===== config.mk =====
export PLATFORM = asap7
export DESIGN_NAME = keypad_scan_ctrl_flat
export DESIGN_NICKNAME = d
export VERILOG_FILES = /design/src/rtl/keypad_scan_ctrl_if.sv /design/src/rtl/keypad_scan_ctrl.sv /design/src/flat_wrapper.sv
export SDC_FILE = /design/constraint.sdc
export NUM_CORES = 1
export LEC_CHECK = 0
export BUFFER_PORTS_ARGS = -buffer_cell BUFx2_ASAP7_75t_R
export CAP_MARGIN = 25
export CORE_UTILIZATION = 55
export CORNER = TC
export CTS_CLUSTER_SIZE = 28
export DETAILED_ROUTE_END_ITERATION = 10
export GPL_TIMING_DRIVEN = 0
export HOLD_SLACK_MARGIN = 8.0
export PLACE_DENSITY = 0.72
export SETUP_SLACK_MARGIN = 2.0
export SLEW_MARGIN = 20
export SYNTH_ARGS = -nofsm -noshare
export SYNTH_HDL_FRONTEND = slang
export SYNTH_SLANG_ARGS = --single-unit

===== constraint.sdc =====
# times in ps, capacitances in fF
create_clock -name fin -period 510 [get_ports fin]
set_clock_uncertainty 5 [all_clocks]
set_input_delay 102 -clock fin [delete_from_list [all_inputs] [get_ports fin]]
set_output_delay 102 -clock fin [all_outputs]
set_load 1 [all_outputs]

===== src/rtl/keypad_scan_ctrl_if.sv =====
// Keypad pin bundle plus debounced key outputs.
// master = scanner side, slave = keypad/consumer side.
interface keypad_scan_ctrl_if #(
   parameter int ROWS = 4,
   parameter int COLS = 3
) ();
   localparam int CODE_W = $clog2(ROWS * COLS);

   logic [ROWS-1:0]   touch_key;
   logic [COLS-1:0]   scan_key;
   logic [CODE_W-1:0] key_code;
   logic              key_down;
   logic              key_valid;
   logic              key_release;

   modport master (
      input  touch_key,
      output scan_key,
      output key_code,
      output key_down,
      output key_valid,
      output key_release
   );

   modport slave (
      output touch_key,
      input  scan_key,
      input  key_code,
      input  key_down,
      input  key_valid,
      input  key_release
   );
endinterface


===== src/rtl/keypad_scan_ctrl.sv =====
// Matrix keypad scanner: column strobe, frame debounce,
// press/release events and optional auto-repeat.
module keypad_scan_ctrl #(
   parameter int COLS          = 3,
   parameter int ROWS          = 4,
   parameter int SCAN_DIV      = 50000,
   parameter int DEB_FRAMES    = 3,
   parameter int REPEAT_FRAMES = 0
) (
   input  logic                 fin,
   input  logic                 rst,
   keypad_scan_ctrl_if.master   kp
);
   localparam int N      = ROWS * COLS;
   localparam int CODE_W = $clog2(N);
   localparam int DW     = $clog2(SCAN_DIV);
   localparam int CW     = $clog2(COLS);
   localparam int SW     = $clog2(DEB_FRAMES + 1);
   localparam int RW     = (REPEAT_FRAMES > 0) ?
                           $clog2(REPEAT_FRAMES + 1) : 1;

   typedef enum logic [1:0] {
      R_NONE,
      R_SINGLE,
      R_MULTI
   } res_e;

   typedef enum logic {
      IDLE,
      HELD
   } state_e;

   logic [DW-1:0]     div_cnt;
   logic [CW-1:0]     col_idx;
   logic [COLS-1:0]   scan_q;
   logic [ROWS-1:0]   row_snap [COLS];
   res_e              cand_kind;
   logic [CODE_W-1:0] cand_code;
   logic [SW-1:0]     stable_cnt;
   logic [RW-1:0]     rep_cnt;
   state_e            state;
   logic [CODE_W-1:0] code_q;
   logic              down_q;
   logic              valid_q;
   logic              rel_q;

   logic              tick;
   logic              frame_end;
   logic [N-1:0]      frame;
   logic [1:0]        hits;
   logic [CODE_W-1:0] res_code;
   res_e              res_kind;
   logic              match;
   logic [SW-1:0]     next_cnt;
   logic              accept;
   logic              same_held;

   assign tick      = (div_cnt == DW'(SCAN_DIV - 1));
   assign frame_end = tick && scan_q[0];

   // Last column is still being driven at frame end: use live rows.
   always_comb begin
      frame = '0;
      for (int c = 0; c < COLS; c++) begin
         for (int r = 0; r < ROWS; r++) begin
            frame[r*COLS+c] = (CW'(c) == col_idx) ?
                              kp.touch_key[ROWS-1-r] :
                              row_snap[c][ROWS-1-r];
         end
      end
   end

   always_comb begin
      hits     = 2'd0;
      res_code = '0;
      for (int i = 0; i < N; i++) begin
         if (frame[i]) begin
            if (hits != 2'd2) hits = hits + 2'd1;
            res_code = CODE_W'(i);
         end
      end
   end

   always_comb begin
      res_kind = R_NONE;
      if (hits == 2'd1) res_kind = R_SINGLE;
      if (hits == 2'd2) res_kind = R_MULTI;
   end

   assign match = (res_kind == cand_kind) &&
                  (res_kind != R_SINGLE || res_code == cand_code);

   always_comb begin
      next_cnt = SW'(1);
      if (match) begin
         next_cnt = (stable_cnt == SW'(DEB_FRAMES)) ?
                    stable_cnt : stable_cnt + SW'(1);
      end
   end

   assign accept = (next_cnt == SW'(DEB_FRAMES)) &&
                   !(match && stable_cnt == SW'(DEB_FRAMES));

   assign same_held = (res_kind == R_SINGLE) && (res_code == code_q);

   always_ff @(posedge fin) begin
      if (rst) begin
         div_cnt    <= '0;
         col_idx    <= '0;
         scan_q     <= {1'b1, {(COLS-1){1'b0}}};
         for (int c = 0; c < COLS; c++) row_snap[c] <= '0;
         cand_kind  <= R_NONE;
         cand_code  <= '0;
         stable_cnt <= '0;
         rep_cnt    <= '0;
         state      <= IDLE;
         code_q     <= '0;
         down_q     <= 1'b0;
         valid_q    <= 1'b0;
         rel_q      <= 1'b0;
      end else begin
         valid_q <= 1'b0;
         rel_q   <= 1'b0;
         div_cnt <= tick ? '0 : div_cnt + DW'(1);
         if (tick) begin
            row_snap[col_idx] <= kp.touch_key;
            col_idx <= (col_idx == CW'(COLS - 1)) ?
                       '0 : col_idx + CW'(1);
            scan_q  <= {scan_q[0], scan_q[COLS-1:1]};
         end
         if (frame_end) begin
            cand_kind  <= res_kind;
            cand_code  <= res_code;
            stable_cnt <= next_cnt;
            unique case (state)
               IDLE: begin
                  if (accept && res_kind == R_SINGLE) begin
                     code_q  <= res_code;
                     down_q  <= 1'b1;
                     valid_q <= 1'b1;
                     rep_cnt <= '0;
                     state   <= HELD;
                  end
               end
               HELD: begin
                  if (accept && res_kind == R_SINGLE) begin
                     if (res_code != code_q) begin
                        code_q  <= res_code;
                        valid_q <= 1'b1;
                     end
                     rep_cnt <= '0;
                  end else if (accept && res_kind == R_NONE) begin
                     down_q <= 1'b0;
                     rel_q  <= 1'b1;
                     state  <= IDLE;
                  end else if (REPEAT_FRAMES > 0 && same_held) begin
                     if (rep_cnt == RW'(REPEAT_FRAMES - 1)) begin
                        rep_cnt <= '0;
                        valid_q <= 1'b1;
                     end else begin
                        rep_cnt <= rep_cnt + RW'(1);
                     end
                  end else begin
                     rep_cnt <= '0;
                  end
               end
            endcase
         end
      end
   end

   assign kp.scan_key    = scan_q;
   assign kp.key_code    = code_q;
   assign kp.key_down    = down_q;
   assign kp.key_valid   = valid_q;
   assign kp.key_release = rel_q;
endmodule


===== src/flat_wrapper.sv =====
// flat-port wrapper written by rule: the top's interface ports become plain ports
module keypad_scan_ctrl_flat 
#(
   parameter int COLS          = 3,
   parameter int ROWS          = 4,
   parameter int SCAN_DIV      = 50000,
   parameter int DEB_FRAMES    = 3,
   parameter int REPEAT_FRAMES = 0
)
  (fin, rst, kp_touch_key, kp_scan_key, kp_key_code, kp_key_down, kp_key_valid, kp_key_release);
  keypad_scan_ctrl_if #(.ROWS(ROWS), .COLS(COLS)) kp_i ();
  input  logic fin;
  input  logic rst;
  input wire logic [$bits(kp_i.touch_key)-1:0] kp_touch_key;
  output wire logic [$bits(kp_i.scan_key)-1:0] kp_scan_key;
  output wire logic [$bits(kp_i.key_code)-1:0] kp_key_code;
  output wire logic [$bits(kp_i.key_down)-1:0] kp_key_down;
  output wire logic [$bits(kp_i.key_valid)-1:0] kp_key_valid;
  output wire logic [$bits(kp_i.key_release)-1:0] kp_key_release;
  assign kp_i.touch_key = kp_touch_key;
  assign kp_scan_key = kp_i.scan_key;
  assign kp_key_code = kp_i.key_code;
  assign kp_key_down = kp_i.key_down;
  assign kp_key_valid = kp_i.key_valid;
  assign kp_key_release = kp_i.key_release;
  keypad_scan_ctrl #(.COLS(COLS), .ROWS(ROWS), .SCAN_DIV(SCAN_DIV), .DEB_FRAMES(DEB_FRAMES), .REPEAT_FRAMES(REPEAT_FRAMES)) u_core (.fin(fin), .rst(rst), .kp(kp_i));
endmodule

* Word level (Yosys, flattened, before mapping)
Memory sizes are Yosys's and may differ from the RTL's.
Cells that the tools add are included.
** Word-level totals
- Bits in registers :: 37
- Output and inout bits :: 10
- Word-level logic and storage cells :: 148
- RAM bits :: 12
- Memories kept :: 1
** Memories
- u_core.row_snap :: words 3, bits a word 4, read ports 3, clocked after Yosys merged registers in 0, write ports 3, RTL line keypad_scan_ctrl.sv:36 : logic [ROWS-1:0] row_snap [COLS];
** Operators by class
- Muxes and demuxes :: 75
- Reductions and logical operators :: 16
- Equality and inequality tests :: 29
- Add/subtract/negate cells :: 14
- Bitwise logic cells :: 2
** Operator list (count)
- 2-bit two-way mux :: 29
- 4-bit two-way mux :: 8
- 1-bit two-way mux :: 30
- 2-bit != test, second input constant :: 14
- 2-bit by 1-bit adder with 2-bit output, second input constant :: 12
- 16-bit by 1-bit adder with 16-bit output, second input constant :: 1
- 16-bit equality test, second input constant :: 1
- 3-bit two-way mux :: 4
- 2-bit equality test, second input constant :: 4
- 4-bit case mux with 2 select lines :: 1
- 4-bit AND reduction :: 2
- 4-bit OR reduction :: 2
- 1-bit logical AND :: 6
- 1-bit case mux with 2 select lines :: 3
- 2-bit by 1-bit equality test with 1-bit output, second input constant :: 2
- 4-bit equality test :: 1
- 2-bit logical NOT :: 2
- 2-bit by 1-bit != test with 1-bit output, second input constant :: 2
- 4-bit != test :: 1
- 2-bit OR reduction :: 2
- 1-bit by 1-bit adder with 2-bit output, second input constant :: 1
- 1-bit by 2-bit equality test with 1-bit output, first input constant :: 1
- 2-bit equality test :: 1
- 2-bit equality test, first input constant :: 1
- other kinds (4) :: 5

* Logic depth before layout (Yosys ltp)
Gate-level depths: netlist of run 1.
- Depth after elaboration :: 49
- Gate-level depth with buffers :: 12
- Gate-level depth less buffers :: 10

* Least setup slack after synthesis of run 1
No wires, ideal clock.
- Path type :: register to register
- From :: reg u_core.col_idx[0]
- To :: reg u_core.code_q[3] (netlist: u_core.kp.key_code[3])
- Data required time :: 498.5 ps
- Cell stages (with the launch flop) :: 12
- Arrival :: 462.8 ps
- Setup slack :: 35.6 ps
- Period minus slack after synthesis :: 474.4 ps
- Path buffers :: 1
- Path through :: DFFHQNx1 -> BUFx12f -> AND2x4 -> AO21x1 -> AO32x1 -> OA211x2 -> OR5x1 -> AO21x2 -> AOI221x1 -> XNOR2x2 -> OR5x1 -> AO32x2
** Between the ends
- Cells in the longest elaborated chain, start to end :: 48
- Elaborated cells between the ends (all ways) :: 96
** Ends and longest elaborated chain
- start: declaration :: RTL line keypad_scan_ctrl.sv:34 : logic [CW-1:0] col_idx;
- start signal: assignment :: RTL line keypad_scan_ctrl.sv:127 : col_idx <= (col_idx == CW'(COLS - 1)) ?
- 2-bit logical NOT :: RTL line keypad_scan_ctrl.sv:66 : frame[r*COLS+c] = (CW'(c) == col_idx) ?
- 1-bit two-way mux :: RTL line keypad_scan_ctrl.sv:66
- 1-bit two-way mux :: RTL line keypad_scan_ctrl.sv:77 : if (frame[i]) begin
- 1-bit by 1-bit adder with 2-bit output or 1-bit by 2-bit != test with 1-bit output (tied branches) :: RTL line keypad_scan_ctrl.sv:78 : if (hits != 2'd2) hits = hits + 2'd1;
- 2-bit two-way mux :: RTL line keypad_scan_ctrl.sv:78
- 2-bit two-way mux :: RTL line keypad_scan_ctrl.sv:77
- 2-bit by 1-bit adder with 2-bit output or 2-bit != test (tied branches) :: RTL line keypad_scan_ctrl.sv:78
- 2-bit two-way mux :: RTL line keypad_scan_ctrl.sv:78
- (+32 left out)
- 1-bit logical OR :: RTL line keypad_scan_ctrl.sv:91 : (res_kind != R_SINGLE || res_code == cand_code);
- 1-bit logical AND :: RTL line keypad_scan_ctrl.sv:90 : assign match = (res_kind == cand_kind) &&
- 2-bit two-way mux or 1-bit logical AND (tied branches) :: RTL line keypad_scan_ctrl.sv:95, keypad_scan_ctrl.sv:102
- 2-bit equality test or 1-bit logical NOT (tied branches) :: RTL line keypad_scan_ctrl.sv:101, keypad_scan_ctrl.sv:102
- 1-bit logical AND :: RTL line keypad_scan_ctrl.sv:101 : assign accept = (next_cnt == SW'(DEB_FRAMES)) &&
- 1-bit logical AND :: RTL line keypad_scan_ctrl.sv:137, keypad_scan_ctrl.sv:146
- 2-bit != test (no line) or 2-bit by 1-bit != test with 1-bit output (tied branches)
- 4-bit AND reduction (no line)
- end signal: assignment :: RTL line keypad_scan_ctrl.sv:138 : code_q <= res_code;
- end signal: assignment :: RTL line keypad_scan_ctrl.sv:148 : code_q <= res_code;
- end: declaration :: RTL line keypad_scan_ctrl.sv:42 : logic [CODE_W-1:0] code_q;
Several ways; a longest one is shown, not always the timed one. The select of a mux whose other input is x is not followed.
A chain may end at the register's enable or synchronous reset.

* Worst setup path after layout of run 1
- From :: reg u_core.col_idx[1]
- To :: reg u_core.code_q[3] (netlist: u_core.kp.key_code[3])
The elaborated chain is that of the path after synthesis.

==> results of run 1 <==
-- metrics by stage --
stage	utilization, %	worst slack (ps)	TNS, ps	std cells	hold slack, ps
final	62.99	17.12	0	455	55.14
after global routing	62.99	5.976	0	455	55.58
after CTS	62.60	3.010	0	452	56.27
after detailed placement	60.64	-10.58	-41.46	444	57.82
after global placement	60.64	-8.114	-31.99	444	57.13
after floorplan	-	35.62	0	364	54.57
-- worst max path at each step --
stage,end,slack (ps)
after detailed placement,u_core.kp.key_code[3]$_SDFFE_PP0P_,-11
after CTS,u_core.kp.key_code[3]$_SDFFE_PP0P_,3
after global placement,u_core.kp.key_code[1]$_SDFFE_PP0P_,-8
after floorplan,u_core.kp.key_code[3]$_SDFFE_PP0P_,36
final,u_core.kp.key_code[3]$_SDFFE_PP0P_,17
after global routing,u_core.kp.key_code[2]$_SDFFE_PP0P_,6
-- metal layers --
metal / up-vias / track usage [%] / share of wire [%]
M7: - / 0 / 0
M1: 1364 / - / -
M3: 147 / 17.33 / 50
M2: 1830 / 19.09 / 41
M4: 17 / 2.045 / 7.1
M5: 0 / 1.854 / 1.9
M6: 0 / 0 / 0
-- cell type report --
cell class                      instances  share of cell area, %
Buffer                                 15                  2.847
Clock buffer                            7                  2.420
Clock inverter                          1                 0.6832
Inverter                               34                  3.046
Multi-Input combinational cell        266                  56.73
Sequential cell                        49                  27.90
Tap cell                               66                  3.757
Timing Repair Buffer                   17                  2.619
-- worst max-delay path, cell delays in order, from the launching register on --
cell	delay (ps)
DFFHQNx1	86
BUFx3	42
AND2x2	25
AO32x1	30
BUFx2	31
OA31x2	37
OAI21x1	21
XNOR2x2	39
OR3x1	38
OR3x1	38
OR5x1	59
AO32x2	42
-- cells by family after synthesis --
kind of cell / synth area share (%)
compound gates: 28.30
xor+xnor: 3.145
fa+ha+maj: 0.2830
buf+inv: 6.509
flops: 30.82
simple gates: 30.94
-- registers in the layout (all words and copies together) (netlist names) --
name,count
u_core.cand_code,4
u_core.cand_kind,2
u_core.col_idx,2
u_core.div_cnt,16
u_core.kp.key_code,4
u_core.kp.key_down,1
u_core.kp.key_release,1
u_core.kp.key_valid,1
u_core.kp.scan_key,3
u_core.row_snap,12
u_core.stable_cnt,2
u_core.state,1
-- where the power goes --
part / switching (W) / leakage, nW / internal [W]
Combinational: 0.0000122 / 36.6 / 0.0000105
Sequential: 0.000000749 / 10.7 / 0.000113
Clock: 0.0000416 / 1.95 / 0.0000507
-- synthesized netlist by cell type, drive strengths merged --
cell    count
AND2       24
AND3       25
AND4        8
AND5        6
AO21       17
AO211       2
AO22        6
AO221       2
AO31        2
AO32        6
AOI21       4
AOI211      2
AOI22       6
AOI221      3
BUF        15
DFFHQN     49
INV        34
MAJ         1
NAND2      36
NOR2        6
NOR3        4
OA21       20
OA211      11
OA31        4
OAI21      20
OR2         7
OR3        23
OR4         7
OR5         5
XNOR2       5
XOR2        4
==> flow_summary_export.csv, run 1 <==
group,metric,value,unit
routing,wl_m3,422,µm
critical_path,cp-start-kind,"flop",
finish,seq_area,14.29,µm²
finish,final_cell_mix,"DFFHQNx1, NAND2x1, INVx1, BUFx2, AND3x1",
finish,drive_gt1_share,33.42,%
clocking,cts-resized-gates,0,
grt,grt_usage,8.342,%
pwr,power.leakage,49.24,nW
routing,vias_per_cell,7.380,
hold_path,min_from,"u_core.kp.key_down$_SDFFE_PP0P_",
synth,avgSynthCellArea,0.1274,µm²
routing,drt_iter0_drc,57,
clocking,cts-hold-fix-buffers,0,
synth,netlist.area_leader.share,30.82,%
grt,grt_max_degree,18,
grt,grt_pass1_vias,3103,
sta,slew_viol_final,0,
hold_path,holdPathEnd,"u_core.kp.key_down$_SDFFE_PP0P_",
clocking,cts_setup_buffers,0,
finish,final_area,51.22,µm²
floorplanning,initial_core_util,57.02,%
routing,vias,3358,
routing,firstDrtPassIters,3,
routing,drtAntennaViolNets,0,
placement,place_hpwl,648,µm
finish,nFillCells,451,
synth,synthTopCellsByArea,"DFFHQNx1, NAND2x1, OAI21x1",
finish,nets,394,
critical_path,crit_type,"flop to flop",
floorplanning,io_pins,16,
placement,postPlaceCellArea,49.31,µm²
critical_path,critPathArrivalTime,553,ps
clocking,cts_buffers,5,
sta,fin_crit,492.9,ps
critical_path,crit_start,"u_core.col_idx[1]$_SDFFE_PP0P_",
clocking,clkTransAtPathRegs,51,ps
synth,seq_area_frac_synth,30.82,%
synth,synth_cell_types,44,
critical_path,reg2reg_depth,11,
routing,wl_m4,60,µm
sta,rsz0062_at_grt,"no",
sta,final-setup-viol-count,0,
sta,fmax,2029,MHz
grt,grt_pass1_wl,1.364,mm
hold_path,hold_depth,1,
clocking,cts.sinks,49,
pwr,peakVddDrop,0.001734,V
clocking,ctsLongestPathBuffers,2,
synth,post-synth-top-area-cell,"DFFHQNx1",
clocking,tritoncts,"built",
critical_path,ff2ff_setup_slack,17,ps
clocking,cts-root-buf,"BUFx2",
synth,ys_ff_latch,49,
routing,m2Wirelength,350,µm
clocking,clk_latency,61,ps
sta,tightestPinTransition,83.18,ps
sta,period_share,96.64,%
finish,antenna_cells,0,
finish,multi_input_area,29.06,µm²
critical_path,r2r-end,"u_core.kp.key_code[3]$_SDFFE_PP0P_",
routing,drcViolationCount,0,
critical_path,regToRegStartpoint,"u_core.col_idx[1]$_SDFFE_PP0P_",
floorplanning,row_count,33,
sta,hold_viol,0,
grt,overflow,0,
synth,syn-instance-count,364,
critical_path,crit_fanout,10,
hold_path,hp-class,"flop to flop",
pwr,power.density,4474,nW/µm²
status,status,"finished clean",
placement,gp_congestion,0.5750,
floorplanning,core,81.31,µm²
floorplanning,dieWidth,11.18,µm
clocking,cts-htree-levels,2,
sta,slew_headroom,74.01,%
routing,wirelength,850,µm
pwr,power,0.0002291,W
floorplanning,die_y,11.18,µm
placement,numPortBuffers,14,
synth,syn-cell-area,46.36,µm²
synth,synth_fp_nets,370,
synth,yosys_warnings,1,
floorplanning,dieArea,125.0,µm²
routing,wl_per_cell,1.868,µm
finish,final_common_cell,"DFFHQNx1",
finish,area_growth,10.47,%
run,cap_violations,0,
critical_path,endpoint_kind,"flop",
critical_path,cp.required,570,ps
No activity file was read; power rests on OpenSTA's default activity.
==> run 2: changes to the inputs <==
--- a/config.mk
+++ b/config.mk
@@ -5,15 +5,16 @@
 export SDC_FILE = /design/constraint.sdc
 export NUM_CORES = 1
 export LEC_CHECK = 0
-export BUFFER_PORTS_ARGS = -buffer_cell BUFx2_ASAP7_75t_R
 export CAP_MARGIN = 25
 export CORE_UTILIZATION = 55
 export CORNER = TC
 export CTS_CLUSTER_SIZE = 28
 export DETAILED_ROUTE_END_ITERATION = 10
+export DONT_BUFFER_PORTS = 1
 export GPL_TIMING_DRIVEN = 0
 export HOLD_SLACK_MARGIN = 8.0
-export PLACE_DENSITY = 0.72
+export PLACE_DENSITY = 0.76
+export RECOVER_POWER = 25
 export SETUP_SLACK_MARGIN = 2.0
 export SLEW_MARGIN = 20
 export SYNTH_ARGS = -nofsm -noshare
==> flow_summary_export.csv, run 2 (synthesis gave the netlist of run 1 again) <==
group,metric,value,unit
critical_path,r2r-end,"u_core.kp.key_code[3]$_SDFFE_PP0P_",
finish,final_cells,439,
finish,largest_register,"u_core.div_cnt",
placement,place_inst,430,
grt,grt_max_degree,16,
sta,slew_headroom,73.64,%
clocking,cts-hold-fix-buffers,0,
clocking,tritoncts,"built",
critical_path,reg2reg_depth,11,
finish,drive_gt1_share,30.56,%
clocking,cts_buffers,5,
hold_path,min_from,"kp_touch_key[0]",
floorplanning,dieArea,125.0,µm²
clocking,cts.sinks,49,
sta,slew_viol_final,0,
sta,tightestPinTransition,84.34,ps
pwr,peakVddDrop,0.001599,V
placement,place_hpwl,642.1,µm
clocking,cts-htree-levels,2,
finish,nFillCells,470,
routing,drtAntennaViolNets,0,
sta,hold_viol,0,
clocking,cts_setup_buffers,1,
finish,final_cell_mix,"DFFHQNx1, NAND2x1, INVx1, AND3x1, AND2x2",
routing,firstDrtPassIters,4,
critical_path,ff2ff_setup_slack,14,ps
clocking,clkTransAtPathRegs,46,ps
critical_path,endpoint_kind,"flop",
floorplanning,dieWidth,11.18,µm
routing,drt_iter0_drc,57,
floorplanning,core,81.31,µm²
floorplanning,row_count,33,
routing,wirelength,842,µm
finish,antenna_cells,0,
hold_path,hold_depth,1,
grt,grt_pass1_wl,1.375,mm
status,status,"finished clean",
finish,largest_register_ffs,16,
grt,overflow,0,
hold_path,hp-class,"input pin to flop",
routing,vias,3297,
routing,drcViolationCount,0,
floorplanning,io_pins,16,
routing,wl_m3,427,µm
sta,fin_crit,495.8,ps
clocking,cts-resized-gates,0,
sta,fmax,2017,MHz
routing,m2Wirelength,340,µm
sta,fin_hold_ws,34.73,ps
finish,reg_top3,"u_core.div_cnt x16, u_core.row_snap x12",
finish,nets,378,
critical_path,cp-start-kind,"flop",
routing,wl_m4,58,µm
sta,rsz0062_at_grt,"no",
critical_path,crit_fanout,10,
grt,grt_pass1_vias,3018,
floorplanning,die_y,11.18,µm
critical_path,regToRegStartpoint,"u_core.col_idx[0]$_SDFFE_PP0P_",
routing,vias_per_cell,7.510,
finish,final_common_cell,"DFFHQNx1",
run,cap_violations,0,
sta,final-setup-viol-count,0,
routing,wl_per_cell,1.918,µm
finish,area_growth,5.976,%
sta,period_share,97.21,%
placement,numPortBuffers,0,
placement,gp_congestion,0.5623,
grt,grt_usage,8.327,%
floorplanning,initial_core_util,57.02,%
critical_path,critPathArrivalTime,550,ps
hold_path,holdPathEnd,"u_core.row_snap[2][0]$_SDFFCE_PN0P_",
critical_path,cp.required,564,ps
clocking,clk_latency,60,ps
clocking,cts-root-buf,"BUFx2",
pwr,power.leakage,46.24,nW
pwr,power.density,3969,nW/µm²
sta,fin_setup_tns,0,ps
clocking,ctsLongestPathBuffers,2,
critical_path,crit_type,"flop to flop",
-- run 2: changes by cell type in the layout (fill, tap and decap cells not counted), sizes merged --
cell	change
BUF	-16
CKINVDC	-1
INV	+1
-- run 2: per-layer routing --
metal  GRT usage (%)  vias up  part of all wire [%]
M7                 0        -                     0
M6                 0        0                     0
M5             1.416        0                   1.8
M4             1.623       16                   6.9
M3             17.71      157                    51
M2             19.31     1790                    40
M1                 -     1334                     -
-- run 2: worst max-delay path, stage by stage, from the launching register on --
cell and delay [ps]:
DFFHQNx1 68, BUFx12f 27, AND2x4 20, AO21x1 25, AO32x1 45, OA211x2 45, OR5x1 56, AO21x2 35
AOI221x1 24, XNOR2x2 45, OR5x1 58, AO32x2 43
-- run 2: worst max-delay path by stage --
stage	startpoint	endpoint	slack (ps)
final	u_core.col_idx[0]$_SDFFE_PP0P_	u_core.kp.key_code[3]$_SDFFE_PP0P_	14
after detailed placement	u_core.col_idx[0]$_SDFFE_PP0P_	u_core.kp.key_code[3]$_SDFFE_PP0P_	5
after global routing	u_core.col_idx[0]$_SDFFE_PP0P_	u_core.kp.key_code[3]$_SDFFE_PP0P_	6
after floorplan	u_core.col_idx[0]$_SDFFE_PP0P_	u_core.kp.key_code[3]$_SDFFE_PP0P_	36
after CTS	u_core.col_idx[0]$_SDFFE_PP0P_	u_core.kp.key_code[3]$_SDFFE_PP0P_	18
after global placement	u_core.col_idx[0]$_SDFFE_PP0P_	u_core.kp.key_code[3]$_SDFFE_PP0P_	7
-- run 2: where the power goes --
group          switching [W]  internal [W]  leakage [nW]
Clock              0.0000386     0.0000216         0.870
Combinational      0.0000112    0.00000952          34.6
Sequential       0.000000739      0.000113          10.7
-- run 2: per-stage QoR --
step	worst slack, ps	instance area (µm²)	power (W)	util (%)
floorplan	35.62	46.36	0.0001374	-
global placement	7.096	48.29	0.0001394	59.39
detailed placement	5.159	48.29	0.0001395	59.39
CTS	17.59	49.13	0.0001959	60.43
global route	5.951	49.13	0.0001991	60.43
finish	14.23	49.13	0.0001950	60.43
-- run 2: final cells by class --
type                            instances  area, µm²  area share, %
Multi-Input combinational cell        266      29.06          59.14
Sequential cell                        49      14.29          29.08
Tap cell                               66      1.925          3.917
Buffer                                 15      1.458          2.967
Timing Repair Buffer                    1    0.08748         0.1780
Clock buffer                            7     0.6415          1.306
Clock inverter                          1     0.1166         0.2374
Inverter                               34      1.560          3.175
==> run 3: changes to the inputs <==
--- a/config.mk
+++ b/config.mk
@@ -15,6 +15,7 @@
 export HOLD_SLACK_MARGIN = 8.0
 export PLACE_DENSITY = 0.76
 export RECOVER_POWER = 25
+export REMOVE_ABC_BUFFERS = 1
 export SETUP_SLACK_MARGIN = 2.0
 export SLEW_MARGIN = 20
 export SYNTH_ARGS = -nofsm -noshare
==> flow_summary_export.csv, run 3 (synthesis gave the netlist of run 1 again) <==
group,metric,value,unit
clocking,cts_buffers,5,
routing,drcViolationCount,0,
routing,vias,3256,
pwr,power.density,3957,nW/µm²
floorplanning,io_pins,16,
routing,firstDrtPassIters,4,
floorplanning,dieArea,125.0,µm²
sta,hold_viol,0,
sta,fin_hold_ws,16.97,ps
grt,grt_max_degree,24,
finish,reg_top3,"u_core.div_cnt x16, u_core.row_snap x12",
placement,gp_congestion,0.5557,
floorplanning,core,81.31,µm²
placement,numPortBuffers,0,
finish,final_cell_mix,"DFFHQNx1, NAND2x1, INVx1, AND3x1, AND2x2",
critical_path,regToRegStartpoint,"u_core.col_idx[0]$_SDFFE_PP0P_",
sta,fmax,2020,MHz
finish,nFillCells,425,
finish,multi_input_area,29.07,µm²
sta,slew_headroom,56.10,%
critical_path,critPathArrivalTime,554,ps
clocking,cts-root-buf,"BUFx2",
pwr,power.leakage,44.96,nW
finish,final_util,59.69,%
grt,overflow,0,
critical_path,crit_type,"flop to flop",
finish,area_growth,4.686,%
hold_path,hold_depth,1,
hold_path,holdPathEnd,"u_core.stable_cnt[1]$_SDFFE_PP0P_",
finish,nets,370,
sta,rsz0062_at_grt,"no",
sta,fin_ws,14.87,ps
finish,largest_register_ffs,16,
floorplanning,initial_core_util,57.02,%
clocking,tritoncts,"built",
routing,wl_per_cell,1.852,µm
pwr,peakVddDrop,0.001370,V
critical_path,slowest_stage,"DFFHQNx2",
clocking,cts-htree-levels,2,
routing,drtAntennaViolNets,0,
finish,largest_register,"u_core.div_cnt",
clocking,ctsLongestPathBuffers,2,
sta,fin_crit,495.1,ps
status,status,"finished clean",
grt,grt_pass1_wl,1.304,mm
run,cap_violations,0,
critical_path,crit_family,"compound AO/OA/AOI/OAI gates",
floorplanning,die_y,11.18,µm
critical_path,r2r-end,"u_core.kp.key_code[3]$_SDFFE_PP0P_",
sta,slew_viol_final,0,
grt,grt_usage,7.926,%
hold_path,hp-class,"input pin to flop",
floorplanning,dieWidth,11.18,µm
routing,vias_per_cell,7.555,
sta,tightestPinTransition,140.5,ps
sta,fin_setup_tns,0,ps
critical_path,ff2ff_setup_slack,15,ps
critical_path,crit_fanout,5,
critical_path,cp-start-kind,"flop",
floorplanning,row_count,33,
sta,final-setup-viol-count,0,
critical_path,path_cells,"AND2x4, AO21x1, AO32x1, BUFx3, AND4x1, OR5x1, AO21x2, AOI221x1, XNOR2x2, OR5x1, AO32x2",
placement,place_hpwl,596.7,µm
finish,antenna_cells,0,
finish,seq_area,14.33,µm²
critical_path,crit_path_max_incr_delay,87,ps
pwr,power,0.0001921,W
critical_path,path_buf_inv,1,
hold_path,min_from,"rst",
placement,dpl_worst_slack,-61.32,ps
grt,grt_pass1_vias,2854,
routing,drt_iter0_drc,53,
routing,wirelength,798,µm
clocking,clkTransAtPathRegs,56,ps
clocking,clk_latency,63,ps
critical_path,reg2reg_depth,11,
critical_path,endpoint_kind,"flop",
clocking,cts.sinks,49,
finish,final_common_cell,"DFFHQNx1",
critical_path,critical_path.most_common_cell,"OR5x1",
sta,period_share,97.08,%
critical_path,cp.required,569,ps
finish,drive_gt1_share,30.14,%
==> run 3: cell types whose count changed in the layout (fill, tap and decap cells not counted) <==
cell,previous run,this run
BUFx4f,2,0
CKINVDCx8,0,1
BUFx12f,1,0
INVx5,0,2
BUFx2,16,5
BUFx10,1,0
AO32x1,2,1
INVx6,1,0
BUFx3,2,7
DFFHQNx1,49,46
AO32x2,4,5
DFFHQNx2,0,3
==> run 3: final cells by class <==
type                            instances  share of cell area (%)
Timing Repair Buffer                    8                   1.562
Tap cell                               66                   3.965
Clock buffer                            5                  0.7510
Multi-Input combinational cell        266                   59.90
Clock inverter                          3                   1.081
Sequential cell                        49                   29.53
Inverter                               34                   3.214
==> run 3: stage by stage <==
stage	instances	cell area, µm²
2_1_floorplan	349	44.91
3_3_place_gp	415	46.83
3_5_place_dp	415	46.83
4_1_cts	430	48.43
5_1_grt	431	48.54
6_report	431	48.54
==> run 3: layer usage <==
metal | global-route usage [%] | routed length [µm] | up-vias
M3 | 16.41 | 406 | 176
M4 | 2.045 | 65 | 22
M6 | 0 | 0 | 0
M7 | 0 | 0 | -
M2 | 18.18 | 310 | 1742
M1 | - | - | 1316
M5 | 1.652 | 15 | 0
==> run 3: worst max-delay path by stage <==
| stage | startpoint | cells past startpoint | slack [ps] | endpoint |
|---|---|---|---|---|
| finish | u_core.col_idx[0]$_SDFFE_PP0P_ | 11 | 15 | u_core.kp.key_code[3]$_SDFFE_PP0P_ |
| global route | u_core.col_idx[0]$_SDFFE_PP0P_ | 10 | 3 | u_core.kp.key_code[3]$_SDFFE_PP0P_ |
| CTS | u_core.col_idx[0]$_SDFFE_PP0P_ | 10 | 2 | u_core.kp.key_code[1]$_SDFFE_PP0P_ |
| detailed placement | u_core.col_idx[0]$_SDFFE_PP0P_ | 10 | -61 | u_core.kp.key_code[3]$_SDFFE_PP0P_ |
| global placement | u_core.col_idx[0]$_SDFFE_PP0P_ | 10 | -60 | u_core.kp.key_code[3]$_SDFFE_PP0P_ |
| floorplan | u_core.col_idx[0]$_SDFFE_PP0P_ | 10 | -16 | u_core.kp.key_code[0]$_SDFFE_PP0P_ |
==> run 3: timing repair <==
action / CTS / global route
hold buffers: 0 / 0
pin swaps: 3 / 3
gates resized for setup: 3 / 1
endpoints found under the setup margin: 10 / 5
hold endpoints to repair: 0 / 0
setup buffers: 7 / 1
==> run 3: where the power goes <==
group,internal [W],switching (W),leakage (nW),total (W)
clock network,0.0000150,0.0000437,0.807,0.0000587
logic,0.00000912,0.0000102,33.3,0.0000193
registers,0.000113,0.000000785,10.9,0.000114
==> run 3: worst reg2reg max path, stage delays in order, from the launching register on <==
cell and delay (ps):
DFFHQNx2 87, AND2x4 31, AO21x1 26, AO32x1 39
BUFx3 24, AND4x1 16, OR5x1 54, AO21x2 35
AOI221x1 33, XNOR2x2 49, OR5x1 58, AO32x2 43
